$ cat src/rtl/conv_stream_ctrl.sv
// Upstream controller for the convolution line-buffer chain: accepts a raster
// pixel stream, drives the shift chain and emits KxK window strobes with back-pressure.
module conv_stream_ctrl #(
  parameter int WIDTH = 8,
  parameter int IMG_W = 8,
  parameter int IMG_H = 8,
  parameter int K     = 3
) (
  input  logic                     clk,
  input  logic                     rst_n,
  input  logic                     start,
  input  logic                     in_valid,
  output logic                     in_ready,
  input  logic [WIDTH-1:0]         in_data,
  output logic                     sr_ce,
  output logic [WIDTH-1:0]         sr_data,
  output logic                     win_valid,
  input  logic                     win_ready,
  output logic [$clog2(IMG_W)-1:0] win_col,
  output logic [$clog2(IMG_H)-1:0] win_row,
  output logic                     busy,
  output logic                     frame_done
);

  localparam int CW = $clog2(IMG_W);
  localparam int RW = $clog2(IMG_H);

  typedef enum logic [1:0] {IDLE, RUN, DRAIN} state_t;

  state_t        state_reg;
  logic [CW-1:0] col_reg;
  logic [RW-1:0] row_reg;
  logic          win_valid_reg;
  logic [CW-1:0] win_col_reg;
  logic [RW-1:0] win_row_reg;
  logic          busy_reg;
  logic          frame_done_reg;

  logic accept;
  logic last_col;
  logic last_row;
  logic win_hit;
  logic win_free;

  // A new pixel may enter only when the window slot is empty or retiring now,
  // so a pending window is never overwritten.
  assign win_free = !win_valid_reg || win_ready;
  assign in_ready = (state_reg == RUN) && win_free;
  assign accept   = in_valid && in_ready;
  assign sr_ce    = accept;
  assign sr_data  = in_data;

  assign last_col = (col_reg == CW'(IMG_W - 1));
  assign last_row = (row_reg == RW'(IMG_H - 1));
  assign win_hit  = (col_reg >= CW'(K - 1)) && (row_reg >= RW'(K - 1));

  assign win_valid  = win_valid_reg;
  assign win_col    = win_col_reg;
  assign win_row    = win_row_reg;
  assign busy       = busy_reg;
  assign frame_done = frame_done_reg;

  always_ff @(posedge clk or negedge rst_n) begin
    if (!rst_n) begin
      state_reg      <= IDLE;
      col_reg        <= '0;
      row_reg        <= '0;
      win_valid_reg  <= 1'b0;
      win_col_reg    <= '0;
      win_row_reg    <= '0;
      busy_reg       <= 1'b0;
      frame_done_reg <= 1'b0;
    end else begin
      frame_done_reg <= 1'b0;
      if (win_valid_reg && win_ready)
        win_valid_reg <= 1'b0;

      case (state_reg)
        IDLE: begin
          if (start) begin
            state_reg <= RUN;
            busy_reg  <= 1'b1;
            col_reg   <= '0;
            row_reg   <= '0;
          end
        end

        RUN: begin
          if (accept) begin
            // Subtraction only under the guard, so coordinates never underflow.
            if (win_hit) begin
              win_valid_reg <= 1'b1;
              win_col_reg   <= col_reg - CW'(K - 1);
              win_row_reg   <= row_reg - RW'(K - 1);
            end
            if (last_col) begin
              col_reg <= '0;
              if (last_row) begin
                row_reg   <= '0;
                state_reg <= DRAIN;
                busy_reg  <= 1'b0;
              end else begin
                row_reg <= row_reg + 1'b1;
              end
            end else begin
              col_reg <= col_reg + 1'b1;
            end
          end
        end

        DRAIN: begin
          if (win_free) begin
            state_reg      <= IDLE;
            frame_done_reg <= 1'b1;
          end
        end

        default: begin
          state_reg <= IDLE;
          busy_reg  <= 1'b0;
        end
      endcase
    end
  end

endmodule

$ cat config.mk
export PLATFORM = asap7
export DESIGN_NAME = conv_stream_ctrl
export DESIGN_NICKNAME = d
export VERILOG_FILES = /design/src/rtl/conv_stream_ctrl.sv
export SDC_FILE = /design/constraint.sdc
export NUM_CORES = 1
export LEC_CHECK = 0
export ABC_CLOCK_PERIOD_IN_PS = 510
export BUFFER_PORTS_ARGS = -buffer_cell BUFx2_ASAP7_75t_R
export CAP_MARGIN = 40
export CORE_MARGIN = 1
export CORE_UTILIZATION = 55
export CORNER = TC
export CTS_CLUSTER_DIAMETER = 8
export DETAILED_ROUTE_END_ITERATION = 16
export PLACE_DENSITY = 0.91
export SETUP_SLACK_MARGIN = 5.0
export SYNTH_ARGS = -nofsm -noshare
export SYNTH_HDL_FRONTEND = slang
export SYNTH_SLANG_ARGS = --single-unit
$ cat constraint.sdc
# times in ps, capacitances in fF
create_clock -name clk -period 510 [get_ports clk]
set_input_delay 25.5 -clock clk [delete_from_list [all_inputs] [get_ports clk]]
set_output_delay 25.5 -clock clk [all_outputs]
set_load 5 [all_outputs]
Word-level counts from Yosys, hierarchy flattened
Index checks and enable logic that the tools add are counted.
Word-level totals
  register bits: 17
  input bits: 13
  output and inout port bits: 19
  word-level logic and storage cells: 62
Cells by class
  add/sub/neg operators: 4
  order comparisons: 2
  equal/unequal tests: 9
  mux-type cells: 25
  bitwise gates (word level): 1
  reductions and logical operators: 13
Operator list (count)
  2-to-1 mux 3 bit: 6
  one-hot mux 3 bit (2 select lines): 2
  2-to-1 mux 1 bit: 10
  2-to-1 mux 2 bit: 5
  inequality test 2 bit, second input constant: 5
  AND reduction 5 bit: 2
  adder 3 x 1 -> 3 bit, second input constant: 2
  == test 3 bit, second input constant: 2
  >= comparator 3 x 2 -> 1 bit, second input constant: 2
  one-hot mux 2 bit (3 select lines): 1
  AND reduction 3 bit: 2
  subtractor 3 x 2 -> 3 bit, second input constant: 2
  logical AND 1 bit: 4
  AND reduction 4 bit: 1
  one-hot mux 1 bit (3 select lines): 1
  == test 2 x 1 -> 1 bit, second input constant: 1
  == test 2 bit, second input constant: 1
  zero test 2 bit: 1
  nonzero test 2 bit: 1
  zero test 1 bit: 1
  logical OR 1 bit: 1
  NOT 1 bit: 1

Depth between registers and ports, before layout
Gate-level depths: netlist of run 1.
  word-level depth: 6
  depth in mapped cells: 6
  depth with buffers taken out: 4

Worst setup path before layout of run 1
No wires, ideal clock.
  path kind: register -> register
  start: register col_reg[0]
  end: register row_reg[2]
  setup time: 28.0 ps
  arrival time: 242.3 ps
  required time: 482.0 ps
  setup slack: 239.7 ps
  cell stages (with the launch flop): 6
  path buffers: 1
  clock period less this slack: 270.3 ps
  cell sequence: DFFASRHQNx1 -> OR2x2 -> OR5x1 -> BUFx6f -> OR5x1 -> NAND3x1
Between the ends
  cells in the longest elaborated chain, start to end: 3
RTL lines
  start, declared: RTL line 31  | logic [CW-1:0] col_reg;
  start signal, assigned: RTL line 106  | col_reg <= col_reg + 1'b1;
  == test 3 bit: RTL line 53  | assign last_col = (col_reg == CW'(IMG_W - 1));
  inequality test 2 bit (no source line)
  AND reduction 4 bit (no source line)
  end signal, assigned: RTL line 103  | row_reg <= row_reg + 1'b1;
  end, declared: RTL line 32  | logic [RW-1:0] row_reg;
Every way passes these cells.
A chain may end at the register's enable or synchronous reset.

Final worst setup path of run 1
  start: register state_reg[0]
  end: output sr_ce
Between the ends
  cells in the longest elaborated chain, start to end: 3
RTL lines
  start, declared: RTL line 30  | state_t state_reg;
  start signal, assigned: RTL line 65  | state_reg <= IDLE;
  start signal, assigned: RTL line 81  | state_reg <= RUN;
  start signal, assigned: RTL line 100  | state_reg <= DRAIN;
  == test 2 x 1 -> 1 bit: RTL line 48  | assign in_ready = (state_reg == RUN) && win_free;
  logical AND 1 bit: RTL line 48
  logical AND 1 bit: RTL line 49  | assign accept = in_valid && in_ready;
  end, declared: RTL line 15  | output logic sr_ce,
Every way passes these cells.

==> results of run 1 <==
## per-layer routing
layer	up-vias	part of all wire, %
M7	-	0
M6	0	0
M5	4	6.3
M4	28	9.4
M3	67	49
M2	546	34
M1	383	-
## cell usage in the layout (no fill, tap or decap), drive strengths merged
cell and instances:
TIEHI 17, AO21 8, NAND3 3, AO32 1, AND4 1, AND2 3, OR2 3, OA211 3
OA21 1, AO221 2, AND3 10, INV 20, AOI21 3, BUF 23, AND5 1, NOR2 3
OR5 2, OAI21 2, NAND2 5, DFFASRHQN 17, NOR3 1, OR4 4
## cell families after synthesis
logic type,Yosys count
flip-flops,17
other,1
AO/OA/AOI/OAI,20
AND/OR/NAND/NOR,36
buffers and inverters,34
## power by group through the flow
stage,sequential (uW),clock (uW),combinational [uW]
3_5_place_dp,80.8,0,105
2_1_floorplan,71.5,0,100
5_1_grt,81.0,21.3,110
6_report,79.6,19.9,105
3_3_place_gp,79.9,0,103
4_1_cts,79.5,20.2,106
## repair_timing
action                                 4_1_cts  5_1_grt
setup buffers                                0        0
endpoints found under the hold margin       17        0
hold buffers                                 4        0
## worst register-to-register path, stage by stage (launching register included)
cell and delay, ps:
DFFASRHQNx1 80, OR2x2 33, OR5x1 76, OR5x1 59
NAND3x1 20
## cell type report
type,instances,area (sq um)
flip-flops and latches,17,6.44
tie cells,17,0.744
clock buffers,4,0.292
inverters,20,0.904
fillers,135,7.83
well taps,36,1.05
repair buffers,19,1.39
multi-input cells,56,5.76
## path summary, 6_finish.rpt
path                                          start                endpoint  slack, ps  cells past startpoint
max                        state_reg[0]$_DFFE_PN0P_                   sr_ce        209                      3
min                                       win_ready     win_valid$_DFF_PN0_          9                      3
max reg2reg                  col_reg[0]$_DFFE_PN0P_  row_reg[2]$_DFFE_PN0P_        222                      4
min reg2reg                  win_col[0]$_DFFE_PN0P_  win_col[0]$_DFFE_PN0P_         57                      1
max in group asynchronous                     rst_n  win_row[1]$_DFFE_PN0P_        435                      5
min in group asynchronous                     rst_n  win_col[0]$_DFFE_PN0P_         14                      4
## per-stage QoR
stage | total power (uW) | utilization [%] | worst slack [ps] | hold WS (ps)
after global routing | 212 | 67.9 | 202 | 8.82
after global placement | 183 | 65.5 | 228 | 36.6
after CTS | 205 | 67.9 | 213 | 8.89
after detailed placement | 186 | 65.5 | 223 | 36.9
after floorplan | 172 | - | 240 | 4.34
final | 205 | 67.9 | 209 | 8.76
## cell usage after synthesis (all sizes together)
cell type  count
INV           20
DFFASRHQN     17
BUF           14
AND3          10
AO21           8
NAND2          5
OR4            4
AND2           3
AOI21          3
NAND3          3
NOR2           3
OA211          3
OR2            3
AO221          2
OAI21          2
OR5            2
AND4           1
AND5           1
AO32           1
NOR3           1
OA21           1
TIEHI          1
==> metrics list, run 1 <==
- For this design the ratio of total power to cell area is 12,400 nW/um^2.
* Worst-skew pair later-pin latency: 44 ps
- Number of warnings issued by yosys: 1
* Most utilized layer in the global route result: M2
- Combinational group share of total power: 51.5%
- Leakage dissipation: 0.0109 uW
- The routed layout has 1,028 vias.
- The critical path goes through INVx1 > AND4x1 > BUFx2.
- Final setup fails: 0
- Nets: 147
- Max-Cap Viols: 0
- Post-Layout Cell Count: 169
- Synthesis inferred 17 register bits.
- On the critical path the largest part of the delay comes from flip-flops.
- Entering global routing, the biggest net connects 17 pins.
- Synth Area per Inst: 0.132 sq um
- In this run the biggest area consumer among cell types represents 45.1% of the synthesized area.
- For this run, global-route usage on M3 was measured as 13.6%.
- Ports: 32
- Via/cell ratio: 6.08
- STA classifies the critical path startpoint as a register.
- Register share of total power: 38.8%
- Global routing used 1.42% of the available M4 tracks.
- Element type at the critical path end: output pin
- In the routed design, unresolved DRC markers number 0.
* Number of levels in the clock H-tree: 1
- Together, buffers and inverters on the worst path number 2.
- Number of antenna cells inserted: 0
- Sw Ratio: 44.2%
- Input/output buffers: 15
* Dpl cell area: 16.0 sq um
- The root buffer cell chosen for the clock tree is BUFx2.
* Max-slew violation count: 0
- After layout, the worst path uses 58.9% of the clock period.
* # rows: 18
* Total routed wirelength: 255 um
- Data on the critical path is required at its endpoint by 485 ps.
- Relative to the synthesized area, the layout overhead comes to 16.1%.
- Counting along the longest clock path gives a buffer depth of 2.
- Global-route wire length before repair: 422 um
- At the pin with the least slew margin, the transition time is 97.5 ps.
- At the worst endpoint, the arrival time is 275 ps.
- Vias in the first global route: 955
- Of the total synthesized cell area, the portion taken by full adders, half adders and majority gates is 0%.
- After Yosys synthesis, and, or, nand and nor cells account for 25.3% of the synthesized area.
- After synthesis, the largest family of logic cells by area is simple AND/OR/NAND/NOR gates.
* Total net switching power: 90.6 uW
* Number of nets with antenna violations after detailed routing: 0
* Global-route usage over all layers: 6.71%
* Critical-path maximum fanout: 10
- Including well taps, the total number of placed cells is 161.
- Top area cells in the synthesized netlist: DFFASRHQNx1, AND3x1, INVx1
- Setup repair after global routing left no endpoint under its margin.
- The critical path in this run is classified as register to output pin.
* Slowest stage cell, crit path: DFFASRHQNx1
* M4 WL: 24 um
- The tightest min-delay check is of the input port to register type.
- GRT overflow: 0
- DFFASRHQNx1 takes more of the synthesized area than any other cell.
* Slew headroom: 69.5%
- Summing the areas of all compound-gate instances in the mapped netlist gives 15.0% of the synthesized area.
- The flow ran to the end, and the final reports show no timing, DRC or antenna violations.
- Proportion of synthesized chip area in sequential cells: 45.1%
* Post-layout min period: 301 ps
- Internal power: 114 uW
- Number of distinct library cells after synthesis: 26
- After routing the design area is 16.6 sq um.
- Core region area: 24.4 sq um
- The die covers 50.3 sq um.
* M2 Wirelength: 87 um
- Summing the areas of all xor and xnor instances in the mapped netlist gives 0% of the synthesized area.
- Number of hold-slack violations in the final timing report: 0
- For the final routed database, the setup TNS stands at 0 ps.
* Die outline height: 7.09 um
* Fmax: 3330 MHz
- Clock tree synthesis inserted a total of 3 buffers.
- On the final layout, the worst clock skew is 4.35 ps.
- Number of instances in the synthesized netlist: 108
* Clk pin slew, worst setup/hold paths: 30 ps
- The die is 7.09 um wide.
* Clock share of power: 9.7%
- Starting density of the core: 58.5%
- WL per Instance: 1.51 um
- In the global route stage, M2 resource usage came out at 14.1%.
- The first detailed-routing pass took 2 iterations.
* Post-CTS resize count: 0
- Area of the mapped netlist: 14.3 sq um
- CTS tree: built
* Sinks on the clock net: 17
- The congestion estimate from routability-driven global placement came to 0.474.
* Wire length on M3: 126 um
* Share of layout cells above drive strength 1: 26.3%
- In this design, the stage delay of the slowest critical-path cell is 93 ps.
* DP HPWL: 193 um
- Peak VDD IR: 0.00485 V
* Number of violations reported at the end of detailed-routing iteration 0: 16
(Power assumes the default switching activity.)
==> run 2: changes to the inputs <==
Settings changed: ABC_AREA from default to 1, ABC_CLOCK_PERIOD_IN_PS 510 to 270, CORE_UTILIZATION 55 to 48, PLACE_DENSITY 0.91 to 0.84.
Clock period 510 ps to 270 ps, I/O delays scaled along.
==> run 2 against run 1 <==
Compared with the run above:
- first-iteration DRC count shrank 31%
- via count grew 1.3%
- global-route usage shrank 0.67 points
- clock-buffer cell count is the same
- non-clock buffer count shrank 1
- register-to-register slack worse by 200 ps
- die area rose by 23%
- area after synthesis grew 16%
- sequential share of layout area down 5.3 points
==> metrics list, run 2 <==
* Result of the run: complete, no violations (unchanged)
* Root cell of the clock tree: BUFx2 (unchanged)
* Simple logic cell fraction of the synthesized area: 28.0% (was 25.3%)
- The data arrival time of the critical path was 243 ps (was 275 ps).
* Predominant post-synthesis flop cell: DFFASRHQNx1 (unchanged)
- The worst path uses 94.9% of the clock period.
- Unrepaired setup endpoints after global routing: false (unchanged)
* Peak VDD IR: 0.0127 V (was 0.00485 V)
- The maximum clock skew at final layout was 3.62 ps (was 4.35 ps).
* Sinks on the clock net: 17 (unchanged)
- CP Class: register to output pin (unchanged)
* Vias in the first global route: 1,010 (was 955)
- The slowest stage cell on the critical path is DFFASRHQNx1 (unchanged).
- Final setup fails: 0 (unchanged)
* GRT overflow: 0 (unchanged)
* Worst r2r dst: col_reg[0]$_DFFE_PN0P_ (was row_reg[2]$_DFFE_PN0P_)
* Leakage dissipation: 0.0116 uW (was 0.0109 uW)
- Leading cell type in the layout, fill and taps excluded: BUFx2 (unchanged)
- Static timing analysis puts the maximum clock frequency at 3900 MHz.
* PD cells: 24,700 nW/um^2 (was 12,400 nW/um^2)
- The height of the die was 7.87 um (was 7.09 um).
* Internal power: 228 uW (was 114 uW)
* Area of the die: 61.9 sq um (was 50.3 sq um)
- The compound-gate portion of the synthesized area is 20.5% (was 15.0%).
- The average cell area after synthesis is 0.134 sq um (was 0.132 sq um).
* Number of detailed-route iterations in the first pass: 2 (unchanged)
- Clk pin slew, worst setup/hold paths: 30 ps (about the same)
- The final count of hold timing violations was 0 (unchanged).
- The core outline area came to 33.1 sq um (was 24.4 sq um).
* M3 global-route usage: 12.2% (was 13.6%)
- Category of the worst setup path launch point: register (unchanged)
* Xor and xnor fraction of the mapped netlist area: 0% (unchanged)
* Total routed wirelength: 268 um (was 255 um)
- Routing usage on M4: 2.43% (was 1.42%)
* Largest stage delay on the critical path: 84 ps (was 93 ps)
- Number of antenna cells inserted: 0 (unchanged)
- Asr flop ratio synth: 100% (unchanged)
- Number of nets with antenna violations after detailed routing: 0 (unchanged)
- The routed design could run at a clock period as short as 256 ps.
* CTS max path bufs: 2 (unchanged)
- Area share of the largest cell type after synthesis: 39.0% (was 45.1%)
- Cell type with the highest aggregate area in the netlist: DFFASRHQNx1 (unchanged)
* Input/output buffers: 15 (unchanged)
- The starting utilization of the core area came to 50.0% (was 58.5%).
* FF-to-FF path depth: 6 (was 4)
- The internal reg-to-reg setup slack is 23 ps (was 222 ps).
- Crit-path cells: NOR2x2 > AND3x4 > BUFx2 (was INVx1 > AND4x1 > BUFx2)
- The largest net degree at the start of global routing is 18 (was 17).
- The number of DRC markers in iteration 0 was 11 (was 16).
- WL per Instance: 1.40 um (was 1.51 um)
- The share of power burned in combinational logic is 59.3% (was 51.5%).
* Max-Cap Viols: 0 (unchanged)
- The most utilized layer in the global route result was M2 (unchanged).
- The DRC violation count after routing is 0 (unchanged).
- The largest family of logic cells by synthesized area is simple AND/OR/NAND/NOR gates (unchanged).
- The Yosys warning count was 1 (unchanged).
* Clock buffer count from CTS: 3 (unchanged)
* Seq cells post-synth: 17 (unchanged)
- Fraction of the mapped netlist area in adder cells: 0% (unchanged)
- The insertion delay to the later sink of the worst-skew pair is 45 ps (was 44 ps).
* Die width: 7.87 um (was 7.09 um)
- The M2 global-route usage was 12.7% (was 14.1%).
* Worst r2r src: state_reg[0]$_DFFE_PN0P_ (was col_reg[0]$_DFFE_PN0P_)
- The final total power is 474 uW (was 205 uW).
- Top area cells in the synthesized netlist: DFFASRHQNx1, OAI21x1, AOI21x1 (was DFFASRHQNx1, AND3x1, INVx1)
- The fraction of power spent switching nets is 51.9% (was 44.2%).
- The number of levels in the clock H-tree is 1 (unchanged).
- The post-synthesis sequential area ratio came to 39.0% (was 45.1%).
- The estimated wirelength of the detail-placed design was 218 um (was 193 um).
- Global-route usage over all layers: 6.04% (was 6.71%)
- The average via count per standard cell came to 5.42 (was 6.08).
* Final setup slack of the worst path: 13.8 ps (was 209 ps)
- The post-route worst hold slack is 2.61 ps (was 8.76 ps).
* Nets: 164 (was 147)
* Critical-path maximum fanout: 9 (was 10)
* Max-slew violation count: 0 (unchanged)
- The wire length of the first global-routing pass was 462 um (was 422 um).
* Post-placement worst setup slack: 25.0 ps (was 223 ps)
- The fraction of final layout cells with drive strength greater than 1 came to 24.7% (was 26.3%).
- Routed via count: 1,041 (was 1,028)
- The top-level port count was 32 (unchanged).
* Most frequent cells after synthesis: INVx1, DFFASRHQNx1, OAI21x1 (was INVx1, DFFASRHQNx1, BUFx2)
- The clock power share was 8.1% (was 9.7%).
- Register share of total power: 32.6% (was 38.8%)
- GP Congestion: 0.473 (was 0.474)
* CTS tree: built (unchanged)
* Total net switching power: 246 uW (was 90.6 uW)
- Required time at the worst-slack endpoint: 257 ps (was 485 ps)
* Slew headroom: 76.6% (was 69.5%)
- Kind of cell with the highest combined delay on the critical path: flip-flops (unchanged)
- Path class of the lowest-slack min-delay path: input port to asynchronous set/reset pin (was input port to register)
* Transition time at the pin with the least slew margin: 74.8 ps (was 97.5 ps)
- Setup TNS Final: 0 ps (unchanged)
- Most frequent cells in the layout: BUFx2, INVx1, DFFASRHQNx1, TIEHIx1, OAI21x1 (was BUFx2, INVx1, DFFASRHQNx1, TIEHIx1, AND3x1)
* Element type at the critical path end: output pin (unchanged)
- Buf+Inv Stages, Crit Path: 1 (was 2)
* Number of instances in the synthesized netlist: 123 (was 108)
- Number of distinct library cells after synthesis: 24 (was 26)
- The post-synthesis to final-layout area growth is 16.0% (was 16.1%).
* Area of the mapped netlist: 16.5 sq um (was 14.3 sq um)
- The cell with the most instances after synthesis is INVx1 (unchanged).
- # rows: 21 (was 18)
==> run 2: changes by cell type after synthesis, moves of 3 or more <==
cell,previous run,this run
OAI21x1,2,14
AOI21x1,3,11
NAND2x1,5,13
AND3x1,10,3
NOR2x1,3,9
AO21x1,8,3
NOR2x2,0,3
OA211x2,3,0
OR2x2,3,0
OR4x1,3,0
==> run 2: cell type report <==
| class | count | area [sq um] |
|---|---|---|
| Inverter | 22 | 1.04 |
| Fill cell | 171 | 13.9 |
| Sequential cell | 17 | 6.44 |
| Clock buffer | 4 | 0.292 |
| Multi-Input combinational cell | 72 | 8.11 |
| Tie cell | 17 | 0.744 |
| Timing Repair Buffer | 18 | 1.33 |
| Tap cell | 42 | 1.22 |
==> run 2: worst max path at each step <==
stage | start | to | slack, ps | depth (start not counted)
6_report | state_reg[0]$_DFFE_PN0P_ | sr_ce | 14 | 3
5_1_grt | state_reg[0]$_DFFE_PN0P_ | in_ready | 5 | 4
4_1_cts | win_valid$_DFF_PN0_ | sr_ce | 13 | 4
3_5_place_dp | state_reg[1]$_DFFE_PN0P_ | win_col[1]$_DFFE_PN0P_ | 25 | 5
3_3_place_gp | state_reg[1]$_DFFE_PN0P_ | win_col[0]$_DFFE_PN0P_ | 31 | 5
2_1_floorplan | state_reg[1]$_DFFE_PN0P_ | win_col[0]$_DFFE_PN0P_ | 37 | 6
==> run 2: timing repair <==
action,in CTS,in global routing
endpoints found under the setup margin,1,1
hold endpoints to repair,17,0
hold buffers,2,0
setup buffers,1,0
gates resized for setup,1,0
pin swaps,0,1
==> run 2: cell families after synthesis <==
logic type      after synthesis
flops                        17
compound gates               30
simple gates                 42
buf+inv                      33
other cells                   1
==> run 2: stage by stage <==
stage               instances  utilization (%)  cell area, sq um
floorplan                 139                -              17.2
global placement          185             56.1              18.5
detailed placement        185             56.1              18.5
CTS                       192             58.0              19.2
global route              192             58.0              19.2
finish                    192             58.0              19.2
==> run 2: metal layers <==
metal  part of all wire, %  wire (um)  up-vias
M7                       0          0        -
M2                      37        100      565
M3                      49        130       39
M4                     9.7         26       21
M1                       -          -      412
M5                     3.7         10        4
M6                       0          0        0
==> run 2: power by group through the flow <==
stage / Sequential, uW / Combinational (uW) / Clock, uW
2_1_floorplan: 148 / 262 / 0
3_3_place_gp: 156 / 277 / 0
3_5_place_dp: 158 / 281 / 0
4_1_cts: 155 / 284 / 39.0
5_1_grt: 157 / 296 / 40.6
6_report: 154 / 281 / 38.5
==> run 2: worst min-delay path, cell delays in order <==
cell and delay (ps):
BUFx2 13, BUFx2 16, BUFx2 41
==> run 3: changes to the inputs <==
Settings changed: ABC_CLOCK_PERIOD_IN_PS 270 to 310, CORE_UTILIZATION 48 to 55, PLACE_DENSITY 0.84 to 0.9.
Clock period 270 ps to 310 ps, I/O delays scaled along.
==> run 3 against run 2 <==
Compared with the run above:
- first-iteration DRC count is 130% higher
- clock skew decreased by 0.21 ps
- combinational power decreased by 13%
- sequential share of layout area grew 0.44 points
- wire length rose by 3.0%
==> metrics list, run 3 (same netlist as run 2, synthesis figures left out) <==
- Result of the run: complete, no violations (unchanged).
* Total routed wirelength: 276 um (was 268 um)
- The worst hold path class was input port to register (was input port to asynchronous set/reset pin).
- Number of nets with antenna violations after detailed routing: 0 (unchanged)
- Area of the die: 56.0 sq um (was 61.9 sq um)
* Signal arrival time at the worst endpoint: 276 ps (was 243 ps)
- The fraction of final layout cells with drive strength greater than 1 was 24.2% (was 24.7%).
- The last weighted congestion value of the routability-driven placer is 0.457 (was 0.473).
* Levels on crit path: 4 (was 3)
- The routed length on M3 was 140 um (was 130 um).
- Input/output buffers: 15 (unchanged)
- Fmax: 3430 MHz
- The M2 wire length came to 88 um (was 100 um).
- Starting density of the core: 56.1% (was 50.0%)
* Buf+Inv Stages, Crit Path: 2 (was 1)
- Root cell of the clock tree: BUFx2 (unchanged)
- The filler cell count in the final layout was 150 (was 171).
* Global-route wire length before repair: 482 um (was 462 um)
- The count of maximum capacitance violations was 0 (unchanged).
- Post-layout min period: 291 ps
* Die outline height: 7.48 um (was 7.87 um)
- The endpoint of the most critical register-to-register path is col_reg[0]$_DFFE_PN0P_ (unchanged).
* Ports: 32 (unchanged)
- Layout area overhead: 14.5% (was 16.0%)
* Post-CTS resize count: 0 (was 1)
* Worst-skew pair later-pin latency: 45 ps (about the same)
- Sinks on the clock net: 17 (unchanged)
* Via/cell ratio: 5.67 (was 5.42)
- Top layer in use: M5
* Clk pin slew, worst setup/hold paths: 30 ps (about the same)
- The maximum clock skew at final layout was 3.41 ps (was 3.62 ps).
- The total global routing track utilization was 6.71% (was 6.04%).
* Slowest stage cell, crit path: DFFASRHQNx1 (unchanged)
* Routed via count: 1,071 (was 1,041)
- Crit-path cells: INVx4 > NOR2x2 > AND3x2 > BUFx2 (was NOR2x2 > AND3x4 > BUFx2)
- CTS max path bufs: 2 (unchanged)
- The leading cell type in the layout, fill and taps excluded is BUFx2 (unchanged).
* GRT overflow: 0 (unchanged)
- Number of detailed-route iterations in the first pass: 3 (was 2)
- Vias in the first global route: 1,068 (was 1,010)
- Final setup fails: 0 (unchanged)
- The TritonCTS clock tree is built (unchanged).
* # rows: 20 (was 21)
- Category of the worst setup path launch point: register (unchanged)
* Register-to-register setup slack: 58 ps (was 23 ps)
- The aggregate negative setup slack is 0 ps (unchanged).
- Required time at the worst-slack endpoint: 295 ps (was 257 ps)
- Peak VDD IR: 0.0112 V (was 0.0127 V)
* Number of levels in the clock H-tree: 1 (unchanged)
* Worst r2r src: state_reg[1]$_DFFE_PN0P_ (was state_reg[0]$_DFFE_PN0P_)
- The worst slew margin relative to its limit was 74.0% (was 76.6%).
- The mean routed wirelength per cell was 1.46 um (was 1.40 um).
- The largest net degree at the start of global routing was 18 (unchanged).
- Number of violations reported at the end of detailed-routing iteration 0: 25 (was 11)
- Core region area: 29.5 sq um (was 33.1 sq um)
* Tightest hold margin: 4.11 ps (was 2.61 ps)
* Die width: 7.48 um (was 7.87 um)
- The slew of the pin with the lowest slew margin came to 83.1 ps (was 74.8 ps).
* Final core occ: 64.3% (was 58.0%)
- Largest stage delay on the critical path: 95 ps (was 84 ps)
- The TritonCTS buffer count is 3 (unchanged).
- Remaining design rule violation count: 0 (unchanged)
- The capture point of the worst path is sr_ce (unchanged).
- The kind of critical path is register to output pin (unchanged).
- M4 WL: 32 um (was 26 um)
- The power density of the placed cells is 21,800 nW/um^2 (was 24,700 nW/um^2).
- Area taken by flip-flops and latches: 6.44 sq um (unchanged)
- The critical path's top delay family was flip-flops (unchanged).
- Number of antenna cells inserted: 0 (unchanged)
- Element type at the critical path end: output pin (unchanged)
- The final count of hold timing violations was 0 (unchanged).
* Max-slew violation count: 0 (unchanged)
* Unrepaired setup endpoints after global routing: false (unchanged)
- Critical path launch point: state_reg[1]$_DFFE_PN0P_ (was state_reg[0]$_DFFE_PN0P_)
- Most frequent cells in the layout: BUFx2, INVx1, DFFASRHQNx1, TIEHIx1, OAI21x1 (unchanged).
- The estimated wirelength of the detail-placed design was 223 um (was 218 um).
* Final critical-path share of the clock period: 94.0%
- The combined area of the multi-input logic cells came to 8.00 sq um (was 8.11 sq um).
- The number of cells on the worst reg-to-reg path was 7 (was 6).
* Critical-path maximum fanout: 9 (unchanged)
* Nets: 163 (was 164)
- The leakage power summed over all cells was 0.0113 uW (was 0.0116 uW).
## run 3: cell count changes in the layout (fill, tap and decap cells not counted)
cell / previous run / this run
AND3x2: 0 / 1
AND3x4: 1 / 0
BUFx3: 1 / 0
## run 3: worst min-delay path, delay by kind of cell
family / cells / cell delay, ps
and+or+nand+nor: 1 / 15
buffers and inverters: 1 / 15
AOI/OAI and AO/OA: 1 / 22
## run 3: what timing repair did
item,4_1_cts,5_1_grt
setup buffers,0,0
endpoints found under the hold margin,17,0
hold buffers,2,0
## run 3: report_power, final
part / switching (uW) / total (uW) / internal, uW
registers: 32.1 / 134 / 102
clock network: 20.3 / 33.5 / 13.2
logic: 162 / 245 / 82.6
## run 3: cell type report
| class | count | area share [%] |
|---|---|---|
| Sequential cell | 17 | 34.1 |
| Tap cell | 40 | 6.16 |
| Tie cell | 17 | 3.93 |
| Timing Repair Buffer | 17 | 6.55 |
| Multi-Input combinational cell | 72 | 42.3 |
| Inverter | 22 | 5.47 |
| Clock buffer | 4 | 1.54 |
## run 3: through the flow
step | area (sq um) | power (uW) | worst slack [ps] | instances
final | 18.9 | 413 | 18.6 | 189
after global routing | 18.9 | 430 | 10.1 | 189
after CTS | 18.9 | 415 | 19.4 | 189
after detailed placement | 18.5 | 382 | 63.2 | 183
after global placement | 18.5 | 376 | 68.8 | 183
after floorplan | 17.2 | 357 | 77.5 | 139
## run 3: worst min path at each step
stage	slack [ps]	start	end	cells after the start
3_5_place_dp	28	rst_n	busy$_DFFE_PN0P_	1
4_1_cts	5	win_ready	win_valid$_DFF_PN0_	3
2_1_floorplan	-6	rst_n	busy$_DFFE_PN0P_	0
3_3_place_gp	27	rst_n	win_valid$_DFF_PN0_	1
5_1_grt	4	win_ready	win_valid$_DFF_PN0_	3
6_report	4	win_ready	win_valid$_DFF_PN0_	3
## run 3: per-layer routing
layer	vias to the layer above	track usage [%]
M1	410	-
M6	0	0
M3	69	13.6
M7	-	0
M4	27	2.25
M2	565	13.1
M5	0	3.93
